[src/rtl/uart_tx_fifo_if.sv]
// Write-port, FIFO status and serial-line bundle for uart_tx_fifo.
// The producer uses the master view; the transmitter uses the slave view.
interface uart_tx_fifo_if #(
    parameter int FIFO_AW = 4
);
    logic [7:0]       wr_data;
    logic             wr_en;
    logic             full;
    logic             empty;
    logic [FIFO_AW:0] count;
    logic             overflow;
    logic             TXD;
    logic             busy;
    logic             tx_done;

    modport master (
        output wr_data, wr_en,
        input  full, empty, count, overflow, TXD, busy, tx_done
    );

    modport slave (
        input  wr_data, wr_en,
        output full, empty, count, overflow, TXD, busy, tx_done
    );
endinterface

[src/rtl/uart_tx_fifo.sv]
// Buffered 8N1 UART transmitter: a circular-buffer FIFO feeding a
// start/data/stop serialiser with its own baud counter, LSB first.
module uart_tx_fifo #(
    parameter int CLKS_PER_BIT = 5000,
    parameter int FIFO_AW      = 4
) (
    input logic           clk,
    input logic           rst_n,
    uart_tx_fifo_if.slave bus
);
    localparam int DEPTH = 1 << FIFO_AW;
    localparam logic [15:0]        BAUD_LAST     = 16'(CLKS_PER_BIT - 1);
    localparam logic [15:0]        BAUD_PRE_LAST = 16'(CLKS_PER_BIT - 2);
    localparam logic [FIFO_AW:0]   FULL_COUNT    = {1'b1, {FIFO_AW{1'b0}}};
    localparam logic [FIFO_AW:0]   CNT_ONE       = 1;
    localparam logic [FIFO_AW-1:0] PTR_ONE       = 1;

    typedef enum logic [1:0] {
        IDLE,
        START,
        DATA,
        STOP
    } state_t;

    logic [7:0]         mem [DEPTH];
    logic [FIFO_AW-1:0] wr_ptr;
    logic [FIFO_AW-1:0] rd_ptr;
    logic [FIFO_AW:0]   count_q;
    logic               ovf_q;

    state_t      state;
    logic [15:0] baud;
    logic [2:0]  bit_idx;
    logic [7:0]  shift;
    logic        txd_q;
    logic        busy_q;
    logic        done_q;

    logic full_w;
    logic empty_w;
    logic baud_end;
    logic push;
    logic pop;

    // Full is judged on the registered occupancy, so a write that meets a
    // full FIFO is dropped even when the serialiser pops on the same edge.
    assign full_w   = (count_q == FULL_COUNT);
    assign empty_w  = (count_q == '0);
    assign baud_end = (baud == BAUD_LAST);
    assign push     = bus.wr_en && !full_w;
    assign pop      = !empty_w && ((state == IDLE) || (state == STOP && baud_end));

    always_ff @(posedge clk or negedge rst_n) begin
        if (!rst_n) begin
            wr_ptr  <= '0;
            rd_ptr  <= '0;
            count_q <= '0;
            ovf_q   <= 1'b0;
        end else begin
            ovf_q <= bus.wr_en && full_w;
            if (push) wr_ptr <= wr_ptr + PTR_ONE;
            if (pop)  rd_ptr <= rd_ptr + PTR_ONE;
            case ({push, pop})
                2'b10:   count_q <= count_q + CNT_ONE;
                2'b01:   count_q <= count_q - CNT_ONE;
                default: count_q <= count_q;
            endcase
        end
    end

    // NOTE: the storage array has no reset; pointers and count alone say which entries are valid.
    always_ff @(posedge clk) begin
        if (push) mem[wr_ptr] <= bus.wr_data;
    end

    // NOTE: every state register here uses <=, so all branches see pre-edge values.
    always_ff @(posedge clk or negedge rst_n) begin
        if (!rst_n) begin
            state   <= IDLE;
            baud    <= '0;
            bit_idx <= '0;
            shift   <= '0;
            txd_q   <= 1'b1;
            busy_q  <= 1'b0;
            done_q  <= 1'b0;
        end else begin
            done_q <= 1'b0;
            case (state)
                IDLE: begin
                    baud   <= '0;
                    txd_q  <= 1'b1;
                    busy_q <= 1'b0;
                    if (pop) begin
                        shift  <= mem[rd_ptr];
                        state  <= START;
                        txd_q  <= 1'b0;
                        busy_q <= 1'b1;
                    end
                end
                START: begin
                    if (baud_end) begin
                        baud    <= '0;
                        bit_idx <= '0;
                        state   <= DATA;
                        txd_q   <= shift[0];
                    end else begin
                        baud <= baud + 16'd1;
                    end
                end
                DATA: begin
                    if (baud_end) begin
                        baud <= '0;
                        if (bit_idx == 3'd7) begin
                            state <= STOP;
                            txd_q <= 1'b1;
                        end else begin
                            bit_idx <= bit_idx + 3'd1;
                            shift   <= {1'b0, shift[7:1]};
                            txd_q   <= shift[1];
                        end
                    end else begin
                        baud <= baud + 16'd1;
                    end
                end
                STOP: begin
                    // Registered pulse lands on the final cycle of the stop bit.
                    if (baud == BAUD_PRE_LAST) done_q <= 1'b1;
                    if (baud_end) begin
                        baud <= '0;
                        if (pop) begin
                            shift <= mem[rd_ptr];
                            state <= START;
                            txd_q <= 1'b0;
                        end else begin
                            state  <= IDLE;
                            busy_q <= 1'b0;
                        end
                    end else begin
                        baud <= baud + 16'd1;
                    end
                end
                default: state <= IDLE;
            endcase
        end
    end

    assign bus.full     = full_w;
    assign bus.empty    = empty_w;
    assign bus.count    = count_q;
    assign bus.overflow = ovf_q;
    assign bus.TXD      = txd_q;
    assign bus.busy     = busy_q;
    assign bus.tx_done  = done_q;
endmodule

[src/flat_wrapper.sv]
// flat-port wrapper written by rule: the top's interface ports become plain ports
module uart_tx_fifo_flat 
#(
    parameter int CLKS_PER_BIT = 5000,
    parameter int FIFO_AW      = 4
)
  (clk, rst_n, bus_wr_data, bus_wr_en, bus_full, bus_empty, bus_count, bus_overflow, bus_TXD, bus_busy, bus_tx_done);
  uart_tx_fifo_if #(.FIFO_AW(FIFO_AW)) bus_i ();
  input logic clk;
  input logic rst_n;
  input wire logic [$bits(bus_i.wr_data)-1:0] bus_wr_data;
  input wire logic [$bits(bus_i.wr_en)-1:0] bus_wr_en;
  output wire logic [$bits(bus_i.full)-1:0] bus_full;
  output wire logic [$bits(bus_i.empty)-1:0] bus_empty;
  output wire logic [$bits(bus_i.count)-1:0] bus_count;
  output wire logic [$bits(bus_i.overflow)-1:0] bus_overflow;
  output wire logic [$bits(bus_i.TXD)-1:0] bus_TXD;
  output wire logic [$bits(bus_i.busy)-1:0] bus_busy;
  output wire logic [$bits(bus_i.tx_done)-1:0] bus_tx_done;
  assign bus_i.wr_data = bus_wr_data;
  assign bus_i.wr_en = bus_wr_en;
  assign bus_full = bus_i.full;
  assign bus_empty = bus_i.empty;
  assign bus_count = bus_i.count;
  assign bus_overflow = bus_i.overflow;
  assign bus_TXD = bus_i.TXD;
  assign bus_busy = bus_i.busy;
  assign bus_tx_done = bus_i.tx_done;
  uart_tx_fifo #(.CLKS_PER_BIT(CLKS_PER_BIT), .FIFO_AW(FIFO_AW)) u_core (.clk(clk), .rst_n(rst_n), .bus(bus_i));
endmodule
[config.mk]
export PLATFORM = asap7
export DESIGN_NAME = uart_tx_fifo_flat
export DESIGN_NICKNAME = d
export VERILOG_FILES = /design/src/rtl/uart_tx_fifo_if.sv /design/src/rtl/uart_tx_fifo.sv /design/src/flat_wrapper.sv
export SDC_FILE = /design/constraint.sdc
export NUM_CORES = 1
export LEC_CHECK = 0
export ABC_AREA = 1
export BUFFER_PORTS_ARGS = -buffer_cell BUFx2_ASAP7_75t_R
export CORE_UTILIZATION = 30
export CORNER = TC
export CTS_BUF_LIST = BUFx4_ASAP7_75t_R
export CTS_CLUSTER_SIZE = 40
export DETAILED_ROUTE_END_ITERATION = 10
export GPL_TIMING_DRIVEN = 0
export SLEW_MARGIN = 5
export SYNTH_ARGS = -nofsm -noshare
export SYNTH_HDL_FRONTEND = slang
export SYNTH_SLANG_ARGS = --single-unit
[constraint.sdc]
# times in ps, capacitances in fF
create_clock -name clk -period 1060 [get_ports clk]
set_clock_uncertainty 5 [all_clocks]
set_input_delay 159 -clock clk [delete_from_list [all_inputs] [get_ports clk]]
set_output_delay 159 -clock clk [all_outputs]
set_load 2 [all_outputs]
[asap7_excerpts/config.mk]
# Excerpt of asap7/config.mk
# The design's config.mk overrides what is set with ?=.
export DONT_USE_CELLS          = *x1p*_ASAP7* *xp*_ASAP7*
export DONT_USE_CELLS          += SDF* ICG*
export IO_PLACER_H             ?= M4
export IO_PLACER_V             ?= M5
export PLACE_DENSITY ?= 0.60
export MIN_ROUTING_LAYER       ?= M2
export MIN_CLK_ROUTING_LAYER   ?= M4
export MAX_ROUTING_LAYER       ?= M7
[asap7_excerpts/tech.lef]
# Excerpt of asap7/lef/asap7_tech_1x_201209.lef
LAYER M2
  TYPE ROUTING ;
  DIRECTION HORIZONTAL ;
  WIDTH 0.018 ;
  PITCH 0.045 0.036 ;
END M2
LAYER M3
  TYPE ROUTING ;
  DIRECTION VERTICAL ;
  PITCH 0.036 ;
  WIDTH 0.018 ;
END M3
LAYER M4
  TYPE ROUTING ;
  DIRECTION HORIZONTAL ;
  PITCH 0.048 ;
  WIDTH 0.024 ;
END M4
LAYER M5
  TYPE ROUTING ;
  DIRECTION VERTICAL ;
  PITCH 0.048 ;
  WIDTH 0.024 ;
END M5
LAYER M6
  TYPE ROUTING ;
  DIRECTION HORIZONTAL ;
  PITCH 0.064 ;
  WIDTH 0.032 ;
END M6
LAYER M7
  TYPE ROUTING ;
  DIRECTION VERTICAL ;
  PITCH 0.064 ;
  WIDTH 0.032 ;
  TYPE ROUTING ;
  DIRECTION VERTICAL ;
END M7
# Excerpt of asap7/lef/asap7sc7p5t_28_R_1x_220121a.lef
SITE asap7sc7p5t
  CLASS CORE ;
  SIZE 0.054 BY 0.270 ;
END asap7sc7p5t
[asap7_excerpts/setRC.tcl]
# Excerpt of asap7/setRC.tcl
# Resistance in kohm and capacitance in fF, per um of wire. Final timing uses extracted values instead.
set_layer_rc -layer M2 -resistance 4.62311E-02 -capacitance 1.84542E-01
set_layer_rc -layer M3 -resistance 3.63251E-02 -capacitance 1.53955E-01
set_layer_rc -layer M4 -resistance 2.03083E-02 -capacitance 1.89434E-01
set_layer_rc -layer M5 -resistance 1.93005E-02 -capacitance 1.71593E-01
set_layer_rc -layer M6 -resistance 1.18619E-02 -capacitance 1.76146E-01
set_layer_rc -layer M7 -resistance 1.25311E-02 -capacitance 1.47030E-01
set_wire_rc -signal -resistance 3.23151E-02 -capacitance 1.73323E-01
set_wire_rc -clock -resistance 5.13971E-02 -capacitance 1.44549E-01
[asap7_excerpts/cells.lib]
/* An excerpt, not the whole library; the values are those that the flow read. Cells: for some kinds
   of gate, the type with the most total area after synthesis. Some cells of the worst setup path
   after synthesis are included. Some of that path's arcs have their delay table, in full. Where
   several tables fit an arc's edges, the slowest sets its delay; tables that set no delay on this
   path are left out. The other tables are samples, cut to their first index points. All files have
   the units and conditions of the first. Other cells, attributes and tables are omitted. */
/* asap7/lib/NLDM/asap7sc7p5t_AO_RVT_TT_nldm_211120.lib.gz */
library (asap7sc7p5t_AO_RVT_TT_nldm_211120) {
  delay_model : table_lookup;
  capacitive_load_unit (1,ff);
  leakage_power_unit : "1pW";
  time_unit : "1ps";
  voltage_unit : "1V";
  nom_temperature : 25;
  nom_voltage : 0.7;
  operating_conditions (PVT_0P7V_25C) {
    process : 1;
    temperature : 25;
    voltage : 0.7;
  }
  lu_table_template (delay_template_7x7_x1) {
    variable_1 : input_net_transition;
    variable_2 : total_output_net_capacitance;
  }
  cell (AO21x1_ASAP7_75t_R) {
    area : 0.08748;
    leakage_power () {
      value : 121.333;
    }
    pin (Y) {
      direction : output;
      function : "(A1 * A2) + (B)";
    }
    pin (A1) {
      direction : input;
      capacitance : 0.556025;
    }
    pin (A2) {
      direction : input;
      capacitance : 0.57002;
    }
    pin (B) {
      direction : input;
      capacitance : 0.570737;
    }
  }
  cell (AOI22x1_ASAP7_75t_R) {
    area : 0.1458;
    pin (Y) {
      direction : output;
      function : "(!A1 * !B1) + (!A1 * !B2) + (!A2 * !B1) + (!A2 * !B2)";
      timing () {
        related_pin : "B1";
        timing_sense : negative_unate;
        timing_type : combinational;
        when : "(!A1 * A2 * B2)";
        cell_rise (delay_template_7x7_x1) {
          index_1 ("5, 10, 20, 40, 80, 160, 320");
          index_2 ("0.72, 1.44, 2.88, 5.76, 11.52, 23.04, 46.08");
          values ( \
            "12.5369, 15.367, 20.9742, 32.1341, 54.4161, 98.921, 187.872", \
            "13.9653, 16.807, 22.4304, 33.6163, 55.8895, 100.389, 189.344", \
            "16.6124, 19.5234, 25.144, 36.3666, 58.6701, 103.122, 192.072", \
            "20.7776, 24.1448, 30.409, 41.6455, 64.0026, 108.611, 197.509", \
            "26.5023, 30.847, 38.2892, 51.5829, 74.8938, 119.463, 208.368", \
            "34.5226, 40.1649, 49.9238, 66.4103, 93.8982, 141.114, 230.361", \
            "46.2066, 53.2686, 66.1141, 87.4171, 121.917, 178.42, 273.676" \
          );
        }
      }
    }
    pin (A1) {
      direction : input;
      capacitance : 1.07125;
    }
    pin (A2) {
      direction : input;
      capacitance : 1.20547;
    }
    pin (B1) {
      direction : input;
      capacitance : 0.977455;
    }
    pin (B2) {
      direction : input;
      capacitance : 1.12135;
    }
  }
}
/* asap7/lib/NLDM/asap7sc7p5t_INVBUF_RVT_TT_nldm_220122.lib.gz */
library (asap7sc7p5t_INVBUF_RVT_TT_nldm_211120) {
  lu_table_template (delay_template_7x7_x1) {
    variable_1 : input_net_transition;
    variable_2 : total_output_net_capacitance;
  }
  cell (INVx1_ASAP7_75t_R) {
    area : 0.04374;
    pin (Y) {
      direction : output;
      function : "!A";
      timing () {
        related_pin : "A";
        timing_sense : negative_unate;
        timing_type : combinational;
        cell_rise (delay_template_7x7_x1) {
          index_1 ("5, 10, 20, 40, 80, 160, 320");
          index_2 ("0.72, 1.44, 2.88, 5.76, 11.52, 23.04, 46.08");
          values ( \
            "6.90715, 9.84125, 15.5755, 26.9756, 49.6911, 95.0852, 185.841", \
            "8.69936, 11.6159, 17.3129, 28.738, 51.4415, 96.774, 187.526", \
            "11.5932, 15.2686, 21.1646, 32.4575, 55.0418, 100.506, 191.151", \
            "15.6899, 20.6986, 28.2361, 39.9619, 62.513, 107.798, 198.791", \
            "21.0838, 28.1233, 38.7407, 54.3196, 77.9532, 123.03, 213.516", \
            "28.5652, 38.3047, 53.061, 74.7708, 106.1, 154.007, 243.749", \
            "38.8422, 52.0426, 72.259, 102.852, 146.785, 210.057, 305.864" \
          );
        }
      }
    }
    pin (A) {
      direction : input;
      capacitance : 0.619928;
    }
  }
}
/* asap7/lib/NLDM/asap7sc7p5t_OA_RVT_TT_nldm_211120.lib.gz */
library (asap7sc7p5t_OA_RVT_TT_nldm_211120) {
  power_lut_template (power_template_7x7_x1) {
    variable_1 : input_transition_time;
    variable_2 : total_output_net_capacitance;
  }
  cell (OAI21x1_ASAP7_75t_R) {
    area : 0.11664;
    leakage_power () {
      value : 140.085;
    }
    pin (Y) {
      direction : output;
      function : "(!A1 * !A2) + (!B)";
      internal_power () {
        related_pin : "B";
        when : "(!A1 * A2)";
        rise_power (power_template_7x7_x1) {
          index_1 ("5, 10");
          index_2 ("0.72, 1.44");
          values ( \
            "0.340016, 0.343668", \
            "0.330112, 0.336726" \
          );
        }
      }
    }
    pin (A1) {
      direction : input;
      capacitance : 1.1124;
    }
    pin (A2) {
      direction : input;
      capacitance : 0.952497;
    }
    pin (B) {
      direction : input;
      capacitance : 1.25069;
    }
  }
}
/* asap7/lib/NLDM/asap7sc7p5t_SEQ_RVT_TT_nldm_220123.lib */
library (asap7sc7p5t_SEQ_RVT_TT_nldm_220123) {
  power_lut_template (passive_power_template_7x1) {
    variable_1 : input_transition_time;
  }
  cell (DFFHQNx1_ASAP7_75t_R) {
    area : 0.2916;
    leakage_power () {
      value : 229.737;
    }
    pin (QN) {
      direction : output;
      function : "IQN";
    }
    pin (CLK) {
      direction : input;
      capacitance : 0.474736;
      internal_power () {
        when : "(!D * !QN)";
        fall_power (passive_power_template_7x1) {
          index_1 ("5, 10, 20");
          values ( \
            "0.573837, 0.570405, 0.564506" \
          );
        }
      }
    }
    pin (D) {
      direction : input;
      capacitance : 0.558822;
    }
    ff (IQN,IQNN) {
      clocked_on : "CLK";
      next_state : "!D";
    }
  }
}
/* asap7/lib/NLDM/asap7sc7p5t_SIMPLE_RVT_TT_nldm_211120.lib.gz */
library (asap7sc7p5t_SIMPLE_RVT_TT_nldm_211120) {
  lu_table_template (delay_template_7x7_x1) {
    variable_1 : input_net_transition;
    variable_2 : total_output_net_capacitance;
  }
  cell (NAND2x1_ASAP7_75t_R) {
    area : 0.08748;
    leakage_power () {
      value : 91.2355;
    }
    pin (Y) {
      direction : output;
      function : "(!A) + (!B)";
    }
    pin (A) {
      direction : input;
      capacitance : 0.990183;
    }
    pin (B) {
      direction : input;
      capacitance : 0.990331;
    }
  }
  cell (NOR2x1_ASAP7_75t_R) {
    area : 0.08748;
    pin (Y) {
      direction : output;
      function : "(!A * !B)";
      timing () {
        related_pin : "B";
        timing_sense : negative_unate;
        timing_type : combinational;
        cell_fall (delay_template_7x7_x1) {
          index_1 ("5, 10, 20, 40, 80, 160, 320");
          index_2 ("0.72, 1.44, 2.88, 5.76, 11.52, 23.04, 46.08");
          values ( \
            "7.43746, 9.9339, 14.7059, 24.0768, 42.7838, 80.1094, 154.764", \
            "9.06089, 11.5417, 16.4448, 25.7787, 44.5342, 81.8424, 156.466", \
            "11.6821, 14.8341, 19.867, 29.299, 48.0189, 85.2409, 159.968", \
            "15.2783, 19.5744, 26.2043, 36.3938, 55.0684, 92.5107, 166.811", \
            "20.1884, 25.9605, 35.1044, 48.7026, 69.7167, 107.044, 181.205", \
            "26.9752, 34.8514, 47.2917, 66.0905, 94.0984, 135.964, 210.14", \
            "36.3657, 47.0843, 63.6853, 89.4632, 127.108, 184.665, 268.804" \
          );
        }
      }
    }
    pin (A) {
      direction : input;
      capacitance : 1.00136;
    }
    pin (B) {
      direction : input;
      capacitance : 1.01718;
    }
  }
}
### Cells and area after synthesis, for the excerpt's cell types

Cells by type:

| library cell | count | area of all instances (µm²) |
|---|---|---|
| DFFHQNx1 | 128 | 37.325 |
| OAI21x1 | 177 | 20.645 |
| AO21x1 | 167 | 14.609 |
| NAND2x1 | 116 | 10.148 |
| INVx1 | 99 | 4.330 |
| NOR2x1 | 47 | 4.112 |
| AOI22x1 | 1 | 0.146 |
| other types (31) | 287 | 43.711 |
| total | 1,022 | 135.025 |

### Slew, load and delay along the worst setup path after synthesis

Ideal clock, no wire load.

| launch | value |
|---|---|
| path type | register -> register |
| clock arrival at the launching flip-flop | 0.0 ps |

Arcs:

| library cell | arc | transitions | input slew (ps) | fanout | load capacitance (fF) | cell delay (ps) |
|---|---|---|---|---|---|---|
| DFFASRHQNx1 | CLK->QN | rise->rise | 0.0 | 5 | 5.17 | 74.5 |
| NOR2x2 | B->Y | rise->fall | 58.3 | 5 | 4.00 | 25.7 |
| INVx1 | A->Y | fall->rise | 28.7 | 2 | 1.57 | 18.2 |
| NOR2x1 | B->Y | rise->fall | 21.2 | 3 | 2.00 | 17.1 |
| NAND2x1 | B->Y | fall->rise | 21.2 | 2 | 1.97 | 19.3 |
| OAI21x1 | A2->Y | rise->fall | 25.1 | 4 | 5.43 | 26.3 |
| NAND2x2 | B->Y | fall->rise | 40.6 | 4 | 5.63 | 29.9 |
| NOR2x2 | B->Y | rise->fall | 34.8 | 3 | 5.53 | 24.2 |
| FAx1 | CI->CON | fall->rise | 27.2 | 2 | 1.17 | 29.1 |
| INVx1 | A->Y | rise->fall | 45.0 | 2 | 2.03 | 21.5 |
| FAx1 | CI->CON | fall->rise | 23.9 | 1 | 0.97 | 26.4 |
| XOR2x2 | B->Y | rise->fall | 41.8 | 2 | 1.52 | 33.6 |
| AO21x1 | B->Y | fall->fall | 12.9 | 1 | 0.98 | 23.9 |
| AOI22x1 | B1->Y | fall->rise | 12.0 | 1 | 0.56 | 13.9 |

| end of the path | value |
|---|---|
| arrival | 383.7 ps |
| required time | 1,027.4 ps |
| slack | 643.7 ps |

==> reports/results.txt <==
Sum of negative setup slack: 0 ps
CTS Sinks: 174
Slowest stage cell on the critical path: DFFASRHQNx1_ASAP7_75t_R
Smallest setup slack after layout: 602 ps
First-iteration detailed-routing DRC count: 211
Number of synthesis warnings: 1
Power density over cell area: 5310 mW/mm2
Number of buffers added by the clock tree synthesis step: 17
Number of slew-limit violations in the final report: 0
Endpoint kind of the worst setup timing path: flip-flop
Sw Share: 38.3%
Data arrival at the endpoint of the critical path: 513 ps
Std-Cell Rows: 78
Share of the clock period used by the worst path: 43.2%
M4 global-route usage: 1.80%
DRT antenna net count: 0
Routed wire per std cell: 2.50 um
Effective utilization at floorplan: 30.3%
Commonest cells in the netlist: OAI21x1_ASAP7_75t_R (177), AO21x1_ASAP7_75t_R (167), DFFHQNx1_ASAP7_75t_R (128), NAND2x1_ASAP7_75t_R (116), INVx1_ASAP7_75t_R (99)
RSZ-0062 raised after global routing: false
Unique cell type count in the Yosys netlist: 38
Maximum fanout count along the critical path: 5
Worst setup path category: reg2reg
Biggest area contributors in the synthesized netlist: DFFHQNx1_ASAP7_75t_R (28%), OAI21x1_ASAP7_75t_R (15%), DFFASRHQNx1_ASAP7_75t_R (13%)
Min Tclk post-route: 458 ps
Maximum clock path buffer count: 2
Syn Area/Cell: 0.132 um2
Horizontal die dimension: 23.2 um
Relative slew slack: 32.7%
Boundary Pins: 22
Number of global-route vias before repair: 8,277
M2 track utilization from global routing: 18.1%
Drt pass-1 iters: 5
Proportion of layout cells with a drive suffix above 1: 18.3%
Final number of hold-violating endpoints: 0
Setup violations, final: 0
Clock transition at path regs: 32 ps
Sequential area share after synthesis: 40.6%
First-pass GRT wire length: 4.74 mm
Diode count: 0
Gr busiest metal: M2
Gates resized, CTS repair: 0
Main synth FF type: DFFHQNx1_ASAP7_75t_R
Seq cells post-synth: 174
Pin slew with the least headroom to its limit: 215 ps
Pin count of the biggest net entering global routing: 47
WP data required: 1115 ps
Global-route M3 utilization: 13.9%
CTS Hold Buffers Added: 0
Run status: finished, final reports clean
Buffer type at the clock tree root: BUFx4_ASAP7_75t_R
Utilization of the core after routing: 33.0%
Area of the core: 446 um2
All-Layer GR Usage: 7.20%
Vertical extent of the die: 23.2 um
Cells after synthesis: 1,022
Postcts setup bufs: 0
Minimum setup slack after placement: 603 ps
Area fraction of the dominant cell type after synthesis: 27.6%
P_int: 482 uW
Fin nets: 1,120
TritonCTS clock tree: done
Seq pwr share: 46.1%
Proportion of synthesized flip-flops having asynchronous set or reset: 26.4%
Proportion of power drawn by the clock network: 15.2%
NetSw: 300 uW
Total die area: 539 um2
Share of power burned in combinational logic: 38.7%
Vias per inst: 7.36
Global-route congestion overflow total: 0
FF-to-FF path depth: 13
Max Clk Rate: 2190 MHz
Largest vdd supply drop: 1590 uV
Max Cap Viol: 0
Hold Path Cell Cnt: 1
Routability-driven placement congestion ratio: 0.584
Synth area leader: DFFHQNx1_ASAP7_75t_R
Cell-by-cell listing of the critical path: NOR2x2, INVx1, NOR2x1, NAND2x1, OAI21x1, NAND2x2, NOR2x2, FAx1, INVx1, FAx1, XOR2x2, AO21x1, AOI22x1
Syn-to-layout area delta: 9.09%
Area of the mapped netlist: 135 um2
Most frequently used cell type in the post-synthesis netlist: OAI21x1_ASAP7_75t_R
Number of port buffers: 21
Peak per-stage delay on the critical path: 87 ps
Detailed-route via count: 9,388
Hold/Removal Path Class: reg2reg
Count of fill cells added during filler insertion: 2,049
Post-detailed-route DRC marker count: 0
Total Routed Length: 3.19 mm
P_leak: 0.120 uW
Detail Placement HPWL: 2.32 mm
Reg-to-reg setup timing slack: 602 ps
Later-pin clock latency in the skew report: 84 ps
Maximum level of the CTS H-tree: 4
CP startpoint kind: flip-flop
==> layout by cell type (no fill, tap or decap), types with 37 or more instances in the layout <==
cell / netlist / routed
AOI21x1_ASAP7_75t_R: 38 / 38
OA21x2_ASAP7_75t_R: 37 / 37
NAND2x1_ASAP7_75t_R: 116 / 116
DFFASRHQNx1_ASAP7_75t_R: 46 / 46
NOR2x1_ASAP7_75t_R: 47 / 47
INVx1_ASAP7_75t_R: 99 / 99
DFFHQNx1_ASAP7_75t_R: 128 / 128
BUFx2_ASAP7_75t_R: 43 / 64
TIEHIx1_ASAP7_75t_R: 1 / 46
OAI21x1_ASAP7_75t_R: 177 / 177
AO21x1_ASAP7_75t_R: 167 / 167
==> area by class of cell <==
cell class                      instances  area [um2]  share of cell area, %
Clock inverter                         15        2.49                   1.69
Inverter                              104        4.69                   3.19
Tap cell                              156        4.55                   3.09
Clock buffer                           17        1.74                   1.18
Sequential cell                       174        54.8                   37.2
Multi-Input combinational cell        682        70.2                   47.7
Timing Repair Buffer                   21        1.53                   1.04
Buffer                                 61        5.29                   3.59
Tie cell                               46        2.01                   1.37
==> worst paths after layout <==
path,from,end
setup / recovery,u_core.baud[0],u_core.bus.count[3]
hold / removal,u_core.bit_idx[2],u_core.bit_idx[2]
setup reg to reg,u_core.baud[0],u_core.bus.count[3]
hold reg to reg,u_core.bit_idx[2],u_core.bit_idx[2]
max in group asynchronous,rst_n,u_core.bus.TXD
min in group asynchronous,rst_n,u_core.baud[13]
==> power groups by stage <==
| stage | logic (uW) | registers [uW] | clock network, uW |
|---|---|---|---|
| 6_report | 303 | 361 | 119 |
| 5_1_grt | 318 | 365 | 126 |
| 4_1_cts | 303 | 361 | 121 |
| 3_5_place_dp | 302 | 370 | 0 |
| 3_3_place_gp | 299 | 369 | 0 |
| 2_1_floorplan | 264 | 364 | 0 |
==> registers in the layout, summed over array words and instances, names as in the netlist <==
signal / count
u_core.rd_ptr: 4
u_core.shift: 8
u_core.bus.TXD: 1
u_core.bus.overflow: 1
u_core.bus.tx_done: 1
u_core.bus.busy: 1
u_core.state: 2
u_core.wr_ptr: 4
u_core.baud: 16
u_core.bus.count: 5
u_core.mem: 128
u_core.bit_idx: 3
==> routing by layer <==
metal | part of all wire (%) | up-vias | wire [um]
M7 | 0 | - | 0
M6 | 0 | 0 | 0
M5 | 1.3 | 2 | 43
M4 | 8.3 | 44 | 263
M3 | 48 | 492 | 1520
M2 | 43 | 5339 | 1360
M1 | - | 3511 | -
==> worst max-delay path: cells and delay by family, from the launching register on <==
family                   cells  cell delay [ps]
buffers and inverters        2               44
adder cells (fa/ha/maj)      2               62
AO/OA/AOI/OAI                3               68
AND/OR/NAND/NOR              5              132
XOR/XNOR                     1               34
flip-flops                   1               87
==> metrics by stage <==
| stage | total power [uW] | hold WS [ps] | instance area, um2 | cells |
|---|---|---|---|---|
| floorplan | 627 | 54.6 | 137 | 1067 |
| global placement | 668 | 56.9 | 143 | 1244 |
| detailed placement | 671 | 57.6 | 143 | 1244 |
| CTS | 784 | 56.5 | 147 | 1276 |
| global route | 809 | 58.9 | 147 | 1276 |
| finish | 783 | 56.4 | 147 | 1276 |
==> cells by family after synthesis <==
kind of cell / count (synthesis) / synth area share [%]
other cells: 1 / 0.0324
xor+xnor: 9 / 1.07
flops: 174 / 40.6
compound gates: 422 / 32.5
buf+inv: 165 / 7.40
fa+ha+maj: 2 / 0.302
simple gates: 249 / 18.1
No activity file was read; power rests on OpenSTA's default activity.
